<file path="src/rtl/imem_loader_if.sv">
// Byte-stream and instruction-memory write bus between the boot source and the loader.
// master = stream source / memory side, slave = imem_loader.
interface imem_loader_if #(
  parameter int ADDR_W = 5
);
  logic              byte_valid;
  logic [7:0]        byte_data;
  logic              byte_ready;
  logic              mem_we;
  logic [ADDR_W-1:0] mem_addr;
  logic [31:0]       mem_wdata;

  modport master (
    output byte_valid, byte_data,
    input  byte_ready, mem_we, mem_addr, mem_wdata
  );

  modport slave (
    input  byte_valid, byte_data,
    output byte_ready, mem_we, mem_addr, mem_wdata
  );
endinterface

</file>
<file path="src/rtl/imem_loader.sv">
// Boot loader: packs a little-endian byte stream into 32-bit words, writes them to
// consecutive imem addresses from 0 and holds the CPU until the requested count is in.
//
// state | meaning
// IDLE  | no load in progress, CPU held, waiting for a legal start
// RECV  | collecting the four bytes of the current word
// WRITE | one-cycle imem write of the assembled word
// DONE  | all words written, CPU released
module imem_loader #(
  parameter int DEPTH  = 18,
  parameter int ADDR_W = 5
) (
  input  logic            clk,
  input  logic            rst_n,
  input  logic            start,
  input  logic [ADDR_W:0] word_count,
  imem_loader_if.slave    bus,
  output logic            cpu_hold,
  output logic            done,
  output logic            error
);

  localparam logic [ADDR_W:0] MAX_COUNT = (ADDR_W+1)'(DEPTH);

  typedef enum logic [1:0] {IDLE, RECV, WRITE, DONE} state_t;

  state_t          state;
  logic [1:0]      byte_idx;
  logic [ADDR_W:0] count;
  logic            start_ok;
  logic            last_word;

  assign start_ok  = (word_count != '0) && (word_count <= MAX_COUNT);
  assign last_word = ({1'b0, bus.mem_addr} == (count - 1'b1));

  always_ff @(posedge clk or negedge rst_n) begin
    if (!rst_n) begin
      state          <= IDLE;
      cpu_hold       <= 1'b1;
      done           <= 1'b0;
      error          <= 1'b0;
      bus.byte_ready <= 1'b0;
      bus.mem_we     <= 1'b0;
      bus.mem_addr   <= '0;
      bus.mem_wdata  <= '0;
      byte_idx       <= '0;
      count          <= '0;
    end else begin
      bus.mem_we <= 1'b0;
      // A start is honoured only between loads; mid-load starts fall through to the case.
      if (start && (state == IDLE || state == DONE)) begin
        done     <= 1'b0;
        cpu_hold <= 1'b1;
        if (start_ok) begin
          count          <= word_count;
          bus.mem_addr   <= '0;
          byte_idx       <= '0;
          error          <= 1'b0;
          bus.byte_ready <= 1'b1;
          state          <= RECV;
        end else begin
          error <= 1'b1;
          state <= IDLE;
        end
      end else begin
        case (state)
          IDLE: begin
            bus.byte_ready <= 1'b0;
            cpu_hold       <= 1'b1;
          end
          RECV: begin
            if (bus.byte_valid && bus.byte_ready) begin
              bus.mem_wdata[{byte_idx, 3'b000} +: 8] <= bus.byte_data;
              byte_idx <= byte_idx + 2'd1;
              if (byte_idx == 2'd3) begin
                bus.byte_ready <= 1'b0;
                bus.mem_we     <= 1'b1;
                state          <= WRITE;
              end
            end
          end
          WRITE: begin
            if (last_word) begin
              done     <= 1'b1;
              cpu_hold <= 1'b0;
              state    <= DONE;
            end else begin
              bus.mem_addr   <= bus.mem_addr + 1'b1;
              bus.byte_ready <= 1'b1;
              state          <= RECV;
            end
          end
          DONE: begin
            bus.byte_ready <= 1'b0;
          end
          default: state <= IDLE;
        endcase
      end
    end
  end

endmodule

</file>
<file path="src/flat_wrapper.sv">
// flat-port wrapper written by rule: the top's interface ports become plain ports
module imem_loader_flat 
#(
  parameter int DEPTH  = 18,
  parameter int ADDR_W = 5
)
  (clk, rst_n, start, word_count, cpu_hold, done, error, bus_byte_valid, bus_byte_data, bus_byte_ready, bus_mem_we, bus_mem_addr, bus_mem_wdata);
  imem_loader_if #(.ADDR_W(ADDR_W)) bus_i ();
  input  logic clk;
  input  logic rst_n;
  input  logic start;
  input  logic [ADDR_W:0] word_count;
  output logic cpu_hold;
  output logic done;
  output logic error;
  input wire logic [$bits(bus_i.byte_valid)-1:0] bus_byte_valid;
  input wire logic [$bits(bus_i.byte_data)-1:0] bus_byte_data;
  output wire logic [$bits(bus_i.byte_ready)-1:0] bus_byte_ready;
  output wire logic [$bits(bus_i.mem_we)-1:0] bus_mem_we;
  output wire logic [$bits(bus_i.mem_addr)-1:0] bus_mem_addr;
  output wire logic [$bits(bus_i.mem_wdata)-1:0] bus_mem_wdata;
  assign bus_i.byte_valid = bus_byte_valid;
  assign bus_i.byte_data = bus_byte_data;
  assign bus_byte_ready = bus_i.byte_ready;
  assign bus_mem_we = bus_i.mem_we;
  assign bus_mem_addr = bus_i.mem_addr;
  assign bus_mem_wdata = bus_i.mem_wdata;
  imem_loader #(.DEPTH(DEPTH), .ADDR_W(ADDR_W)) u_core (.clk(clk), .rst_n(rst_n), .start(start), .word_count(word_count), .bus(bus_i), .cpu_hold(cpu_hold), .done(done), .error(error));
endmodule
</file>
<file path="config.mk">
export PLATFORM = asap7
export DESIGN_NAME = imem_loader_flat
export DESIGN_NICKNAME = d
export VERILOG_FILES = /design/src/rtl/imem_loader_if.sv /design/src/rtl/imem_loader.sv /design/src/flat_wrapper.sv
export SDC_FILE = /design/constraint.sdc
export NUM_CORES = 1
export LEC_CHECK = 0
export BUFFER_PORTS_ARGS = -buffer_cell BUFx2_ASAP7_75t_R
export CORE_MARGIN = 2
export CORE_UTILIZATION = 56
export CORNER = WC
export CTS_CLUSTER_SIZE = 12
export DETAILED_ROUTE_END_ITERATION = 10
export HOLD_SLACK_MARGIN = 12.0
export PLACE_DENSITY = 0.86
export SETUP_SLACK_MARGIN = 10.0
export SYNTH_ARGS = -nofsm -noshare
export SYNTH_HDL_FRONTEND = slang
export SYNTH_SLANG_ARGS = --single-unit
</file>
<file path="constraint.sdc">
# times in ps, capacitances in fF
create_clock -name clk -period 580 [get_ports clk]
set_input_delay 29 -clock clk [delete_from_list [all_inputs] [get_ports clk]]
set_output_delay 29 -clock clk [all_outputs]
set_load 2 [all_outputs]
</file>
==> results of run 1 <==
per-stage QoR:
step | worst slack (ps) | std cells
floorplan | 108.4 | 325
global placement | 67.69 | 435
detailed placement | 61.53 | 435
CTS | 53.20 | 473
global route | 38.32 | 473
finish | 51.10 | 473
power groups by stage:
stage          Clock (mW)  Combinational [mW]  Sequential, mW
2_1_floorplan           0               0.133           0.157
3_3_place_gp            0               0.174           0.163
3_5_place_dp            0               0.176           0.164
4_1_cts            0.0315               0.180           0.161
5_1_grt            0.0342               0.190           0.164
6_report           0.0313               0.179           0.162
registers in the layout, summed over array words and instances (netlist names):
name,cells
u_core.bus.byte_ready,1
u_core.bus.mem_addr,5
u_core.bus.mem_wdata,32
u_core.bus.mem_we,1
u_core.byte_idx,2
u_core.count,6
u_core.cpu_hold,1
u_core.done,1
u_core.error,1
u_core.state,2
logic make-up after synthesis:
kind of cell,after synthesis,share of synthesized area (%)
DFF,52,51.90
and+or+nand+nor,84,20.23
xor gates and xnor gates,4,1.727
other,1,0.1152
AOI/OAI and AO/OA,66,17.04
buffers and inverters,67,8.983
worst max-delay path, cell delays in order, from the launching register on:
cell,delay (ps)
DFFASRHQNx1,132
NAND2x1,55
XNOR2x2,63
OA211x2,50
OR5x1,119
AND3x2,56
OAI22x1,21
worst max-delay path by stage:
stage,startpoint,to,slack (ps),cells after the start
finish,u_core.count[0],u_core.bus.mem_addr[1],51,6
floorplan,u_core.bus.mem_addr[3],u_core.bus.mem_addr[1],108,7
global placement,u_core.bus.mem_addr[3],u_core.bus.mem_addr[1],68,6
detailed placement,u_core.bus.mem_addr[3],u_core.bus.mem_addr[1],62,6
CTS,u_core.count[0],u_core.bus.mem_addr[1],53,6
global route,u_core.count[0],u_core.bus.mem_addr[1],38,6
cells in the final DEF (no fill, tap or decap):
master	instances
BUFx2	101
INVx1	54
DFFASRHQNx1	52
TIEHIx1	52
AO21x1	44
NOR2x1	25
AND2x2	18
NAND2x1	12
OR3x1	6
AND3x1	6
OA211x2	5
AND4x1	5
OR2x2	4
OA21x2	4
OAI21x1	4
AOI21x1	3
OR5x1	2
OR4x1	2
XOR2x2	2
AO21x2	2
INVx2	1
AOI211x1	1
XNOR2x2	1
XNOR2x1	1
NAND3x1	1
OA22x2	1
OR4x2	1
AO221x1	1
NAND2x2	1
AND3x2	1
OAI22x1	1
INVx3	1
layout make-up:
type,instances,area (µm²)
tie,52,2.274
clock buffer,5,0.3645
inverter,55,2.420
fill,321,15.50
multi-input combinational,154,14.81
clock inverter,1,0.07290
sequential,52,19.71
tap,58,1.691
timing repair buffer,96,6.998
layer usage:
layer  wire length (µm)  share of wire [%]  vias up  GRT usage, %
M1                    -                  -     1093             -
M2                  285                 33     1527         14.63
M3                  452                 52      224         15.50
M4                  115                 13       27         2.974
M6                    0                  0        0             0
M7                    0                  0        -             0
M5                   22                2.5        0         1.472
==> results.cfg, run 1 <==
[critical_path]
start_kind = register
worstPathRequired_ps = 633
arrival_ps = 582
r2r.worst_path.cells = 6
endpoint_kind = register
reg2reg_to = u_core.bus.mem_addr[1]
r2r_start = u_core.count[0]
crit_type = reg2reg
r2r_slack_ps = 51
crit_fanout = 10

[run]
maxCapViolCount = 0

[sta]
fin_worst_skew_ps = 9.935
rsz0062_at_grt = false
fin_crit_sh_pct = 91.19
tns_ps = 0
max_freq_mhz = 1891
relSlewSlack_pct = 32.29
period_minus_slack_ps = 528.9
hold_viol_final = 0
final_max_slew_viol_count = 0
worst_pin_slew_ps = 216.7
hold_slack_ps = 17.74
setup_violations = 0

[route]
viasPerCell = 6.070
vias = 2871
routedWlPerCell_um = 1.852
first_iter_violations = 102
drtPass1Iterations = 3
drc_errors = 0
routed_wl_um = 876
ant_nets = 0

[finish]
antennaDiodeCount = 0
stdcell_area_um2 = 48.35
area_growth_pct = 27.29
drive_gt1_share_pct = 34.46
final_nets = 434
finish.utilization_pct = 75.73

[logic_synthesis]
avgSynthCellArea_um2 = 0.1386
yosysTopAreaCellShare_pct = 51.90
synth_area_um2 = 37.98
ys_seq_area_share_pct = 51.90
synthArstFlopShare_pct = 100.0
synthTopCellsByCount = 54 x INVx1, 52 x DFFASRHQNx1, 44 x AO21x1
synth_most_common_cell = INVx1
synth_cell_type_count = 33
synth-seq-cells = 52
synth_top_area_cell = DFFASRHQNx1
ys.flop_type = DFFASRHQNx1
synth_area_leaders = DFFASRHQNx1 52%, AO21x1 10%, INVx1 6.2%
netlist_instances = 274
ys_warn_count = 1

[power_and_ir_drop]
power_density_mw_per_mm2 = 7706
p_sw_share_pct = 38.37
p_total_uw = 372.6
power_switching_uw = 143.0
pwr-share-seq_pct = 43.4
p_clk_share_pct = 8.4
peakVddDrop_mv = 1.863
p_int_uw = 229.1
p_comb_share_pct = 48.2
leakage_nw = 453.6

[clocking]
cts_tree = built
numCtsBuffers = 5
cts-resized-gates = 0
clk_pin_slew_ps = 62
root_buffer = BUFx2
clockBufferDepth = 2
hold_buffers = 32
clk_latency_ps = 84
cts_max_level = 2
clkSinkCount = 52
postCtsSetupBuffers = 0

[hold_path]
min-delay-path-class = in2async

[floorplan]
die_area_um2 = 149.7
coreArea_um2 = 63.85
die_y_um = 12.24
initial_utilization_pct = 59.49
pin_count = 60
fp-row-count = 29
fp.dieW_um = 12.24

[placement]
placed_area_um2 = 45.58
dp_hpwl_um = 631.7
place.gp.congestion = 0.5564
port_buffers = 59

[global_routing]
grt_max_degree = 32
overflow = 0
grt_pass1_wl_mm = 1.385
grt_pass1_vias = 2686
grt_usage_pct = 7.155

[outcome]
status = finished clean
No activity file was read; power rests on OpenSTA's default activity.
==> inputs of run 2 (changes only) <==
--- a/config.mk
+++ b/config.mk
@@ -5,7 +5,7 @@
 export SDC_FILE = /design/constraint.sdc
 export NUM_CORES = 1
 export LEC_CHECK = 0
-export BUFFER_PORTS_ARGS = -buffer_cell BUFx2_ASAP7_75t_R
+export BUFFER_PORTS_ARGS = -buffer_cell BUFx4_ASAP7_75t_R
 export CORE_MARGIN = 2
 export CORE_UTILIZATION = 56
 export CORNER = WC
==> run 2 against run 1 <==
Worst hold slack improved by 8.1 ps. Sequential share of layout area decreased by 1.8 points. Critical path depth unchanged. Core utilization is 3.4 points higher. Critical path type unchanged. Largest cell class unchanged. Largest power group unchanged. Highest routed layer unchanged.
==> results.cfg, run 2 (same netlist as run 1, synthesis figures left out) <==
[critical_path]
reg2reg_to = u_core.bus.mem_addr[2]
crit_fanout = 10
worstPathRequired_ps = 641
endpoint_kind = register
r2r_slack_ps = 52
r2r_start = u_core.count[0]
start_kind = register
arrival_ps = 589
r2r.worst_path.cells = 6
crit_type = reg2reg

[sta]
worst_pin_slew_ps = 145.5
tns_ps = 0
hold_viol_final = 0
setup_violations = 0
max_freq_mhz = 1894
rsz0062_at_grt = false
fin_worst_skew_ps = 10.63
hold_slack_ps = 25.80
relSlewSlack_pct = 54.53
fin_crit_sh_pct = 91.02
worst_slack_ps = 52.10
period_minus_slack_ps = 527.9
final_max_slew_viol_count = 0

[hold_path]
hold_start = start
hold_depth = 4
whs_endpoint = u_core.state[0]
min-delay-path-class = in2reg

[power_and_ir_drop]
p_clk_share_pct = 10.5
p_int_uw = 257.5
p_sw_share_pct = 35.76
power_density_mw_per_mm2 = 7950
leakage_nw = 515.1
pwr-share-seq_pct = 40.3
p_comb_share_pct = 49.2
power_switching_uw = 143.6
peakVddDrop_mv = 2.172
p_total_uw = 401.6

[route]
viasPerCell = 6.042
drtPass1Iterations = 2
m3_length_um = 424
vias = 2870
routedWlPerCell_um = 1.789
first_iter_violations = 103
routed_wl_um = 850
ant_nets = 0
wl_m2_um = 295
dr_wl_m4_um = 111
drc_errors = 0

[floorplan]
die_y_um = 12.24
fp-row-count = 29
die_area_um2 = 149.7
pin_count = 60
initial_utilization_pct = 59.49
fp.dieW_um = 12.24
coreArea_um2 = 63.85

[placement]
dp_hpwl_um = 607.1
place_inst = 434
port_buffers = 59
placed_area_um2 = 47.22
place.gp.congestion = 0.5437
dp_slack_ps = 62.81

[finish]
final_cell_mix = 59 x BUFx4, 54 x INVx1, 52 x DFFASRHQNx1, 52 x TIEHIx1, 44 x AO21x1
regMostFlops = u_core.bus.mem_wdata
seq_area_um2 = 19.71
multiInputGateArea_um2 = 14.81
largest_reg_flops = 32
fill_cells = 284
final_common_cell = BUFx4
finish.utilization_pct = 79.13
area_growth_pct = 33.01
final_nets = 434
drive_gt1_share_pct = 34.77
stdcell_area_um2 = 50.52
antennaDiodeCount = 0
top_regs = u_core.bus.mem_wdata (32), u_core.count (6), u_core.bus.mem_addr (5)
fin_cells = 475

[clocking]
clkSinkCount = 52
root_buffer = BUFx2
cts_max_level = 2
hold_buffers = 33
clk_pin_slew_ps = 71
cts_tree = built
clk_latency_ps = 85
postCtsSetupBuffers = 0
numCtsBuffers = 5
clockBufferDepth = 2

[run]
maxCapViolCount = 0

[global_routing]
grt_pass1_vias = 2742
grt_pass1_wl_mm = 1.385
overflow = 0
grt_usage_pct = 7.008
grt_max_degree = 52

[outcome]
status = finished clean
## run 2: worst max-delay path by stage
stage / from / endpoint / slack (ps) / cells after the start
after floorplan: u_core.bus.mem_addr[3] / u_core.bus.mem_addr[1] / 108 / 7
after global placement: u_core.bus.mem_addr[3] / u_core.bus.mem_addr[1] / 67 / 6
after detailed placement: u_core.bus.mem_addr[3] / u_core.bus.mem_addr[1] / 63 / 6
after CTS: u_core.count[0] / u_core.bus.mem_addr[1] / 52 / 6
after global routing: u_core.count[0] / u_core.bus.mem_addr[0] / 35 / 6
final: u_core.count[0] / u_core.bus.mem_addr[2] / 52 / 6
## run 2: power groups by stage
stage / Combinational (mW) / Sequential, mW / Clock (mW)
after floorplan: 0.133 / 0.157 / 0
after global routing: 0.209 / 0.164 / 0.0447
after global placement: 0.193 / 0.163 / 0
after detailed placement: 0.195 / 0.164 / 0
after CTS: 0.199 / 0.162 / 0.0424
final: 0.198 / 0.162 / 0.0420
## run 2: layer usage
layer,share of wire [%],up-vias,GRT usage [%]
M3,50,220,15.05
M7,0,-,0
M6,0,0,0
M2,35,1532,14.94
M1,-,1096,-
M4,13,22,2.629
M5,2.2,0,1.226
## run 2: cell type report
type,instances,area share [%]
tie cells,52,4.502
clock buffers,7,1.414
well taps,58,3.348
clock inverters,1,0.1443
repair buffers,96,17.46
flip-flops and latches,52,39.02
multi-input cells,154,29.32
inverters,55,4.791
## run 2: critical path, cell delays in order (launching register included)
cell and delay, ps:
DFFASRHQNx1 134, NAND2x1 55, XNOR2x2 62, OA211x2 50, OR5x1 121, NAND2x1 44, AO21x2 39
==> inputs of run 3 (changes only) <==
--- a/config.mk
+++ b/config.mk
@@ -7,12 +7,12 @@
 export LEC_CHECK = 0
 export BUFFER_PORTS_ARGS = -buffer_cell BUFx4_ASAP7_75t_R
 export CORE_MARGIN = 2
-export CORE_UTILIZATION = 56
+export CORE_UTILIZATION = 60
 export CORNER = WC
 export CTS_CLUSTER_SIZE = 12
 export DETAILED_ROUTE_END_ITERATION = 10
 export HOLD_SLACK_MARGIN = 12.0
-export PLACE_DENSITY = 0.86
+export PLACE_DENSITY = 0.91
 export SETUP_SLACK_MARGIN = 10.0
 export SYNTH_ARGS = -nofsm -noshare
 export SYNTH_HDL_FRONTEND = slang
==> constraint.sdc (replaced) <==
# times in ps, capacitances in fF
create_clock -name clk -period 625 [get_ports clk]
set_input_delay 31.25 -clock clk [delete_from_list [all_inputs] [get_ports clk]]
set_output_delay 31.25 -clock clk [all_outputs]
set_load 2 [all_outputs]
==> run 3 against run 2 <==
Clock power fell by 12%. Register-to-register slack improved by 35 ps. Cell area fell by 0.84%. Count of clock-buffer cells in the layout did not move. Routed wire length fell by 1.1%. Total power fell by 8.0%. Sequential share of layout area rose by 0.33 points. Core utilization rose by 4.9 points. Maximum frequency fell by 1.9%. Via count rose by 0.91%. Critical path depth did not move. Critical path type unchanged. Highest routed layer unchanged.
==> results.cfg, run 3 (same netlist as run 1, synthesis figures left out) <==
[critical_path]
crit_fanout = 10
crit_type = reg2reg
arrival_ps = 591
start_kind = register
endpoint_kind = register
worstPathRequired_ps = 677
r2r_slack_ps = 87

[finish]
final_common_cell = BUFx4
final_cell_mix = 59 x BUFx4, 54 x INVx1, 52 x DFFASRHQNx1, 52 x TIEHIx1, 44 x AO21x1
largest_reg_flops = 32
fill_cells = 277
multiInputGateArea_um2 = 14.81
final_nets = 430
drive_gt1_share_pct = 34.14
antennaDiodeCount = 0
regMostFlops = u_core.bus.mem_wdata
seq_area_um2 = 19.71
finish.utilization_pct = 84.05
area_growth_pct = 31.90
top_regs = u_core.bus.mem_wdata (32), u_core.count (6), u_core.bus.mem_addr (5)

[placement]
dp_hpwl_um = 615.2
place.gp.congestion = 0.5624
port_buffers = 59
dp_slack_ps = 102.0

[clocking]
clk_latency_ps = 86
numCtsBuffers = 5
hold_buffers = 33
clkSinkCount = 52
root_buffer = BUFx2
clk_pin_slew_ps = 66
cts_tree = built
postCtsSetupBuffers = 0
clockBufferDepth = 2
cts_max_level = 2

[sta]
period_minus_slack_ps = 538.2
rsz0062_at_grt = false
fin_worst_skew_ps = 9.601
worst_pin_slew_ps = 222.6
max_freq_mhz = 1858
fin_crit_sh_pct = 86.11
setup_violations = 0
worst_slack_ps = 86.79
tns_ps = 0
final_max_slew_viol_count = 0
relSlewSlack_pct = 30.45
hold_slack_ps = 25.84
hold_viol_final = 0

[floorplan]
coreArea_um2 = 59.60
fp.dieW_um = 11.96
fp-row-count = 28
pin_count = 60
initial_utilization_pct = 63.72
die_y_um = 11.96
die_area_um2 = 142.9

[route]
vias = 2896
drc_errors = 0
routed_wl_um = 841
ant_nets = 0
first_iter_violations = 135
routedWlPerCell_um = 1.793
viasPerCell = 6.175
drtPass1Iterations = 2

[global_routing]
grt_pass1_vias = 2679
overflow = 0
grt_usage_pct = 7.350
grt_pass1_wl_mm = 1.341
grt_max_degree = 52

[outcome]
status = finished clean

[power_and_ir_drop]
leakage_nw = 506.8
peakVddDrop_mv = 1.888
power_density_mw_per_mm2 = 7373

[run]
maxCapViolCount = 0

[hold_path]
min-delay-path-class = in2reg
==> run 3: cell count changes in the layout (fill, tap and decap cells not counted) <==
cell and delta:
BUFx10 +1, BUFx2 -3, BUFx8 -2
==> run 3: per-stage QoR <==
step	instances	power, mW	cell area, µm²
after floorplan	325	0.2691	40.21
after global placement	428	0.3290	46.87
after detailed placement	428	0.3325	46.87
after CTS	469	0.3713	50.10
after global routing	469	0.3839	50.10
final	469	0.3694	50.10
==> run 3: report_power, final <==
| part | switching [mW] | leakage (nW) | internal [mW] |
|---|---|---|---|
| registers | 0.0277 | 122 | 0.123 |
| logic | 0.0812 | 374 | 0.100 |
| clock network | 0.0235 | 11.0 | 0.0135 |
==> run 3: worst paths after layout <==
check,startpoint,endpoint,cells after the start
worst min-delay path,bus_byte_valid,u_core.byte_idx[0],4
worst max-delay path,u_core.bus.mem_addr[3],u_core.bus.mem_addr[1],6
min in group asynchronous,rst_n,u_core.cpu_hold,6
worst min register to register,u_core.error,u_core.error,1
max in group asynchronous,rst_n,u_core.count[0],6
worst max register to register,u_core.bus.mem_addr[3],u_core.bus.mem_addr[1],6
==> run 3: final cells by class <==
class | instances | area share [%]
inverter | 55 | 4.831
clock inverter | 1 | 0.1455
multi-input combinational | 154 | 29.57
tie | 52 | 4.540
clock buffer | 7 | 1.281
tap | 56 | 3.260
timing repair buffer | 92 | 17.03
sequential | 52 | 39.35
==> run 3: layer usage <==
metal,vias up,wire [µm],GRT usage [%]
M2,1571,263,14.34
M1,1087,-,-
M7,-,0,0
M5,0,23,1.732
M6,0,0,0
M3,206,446,16.42
M4,32,107,3.086
==> run 3: critical path, cell delays in order (launching register included) <==
cell and delay (ps):
DFFASRHQNx1 131, XNOR2x1 54, OR4x1 62, OA211x2 57, OR5x1 121, AND3x2 57
OAI22x1 22
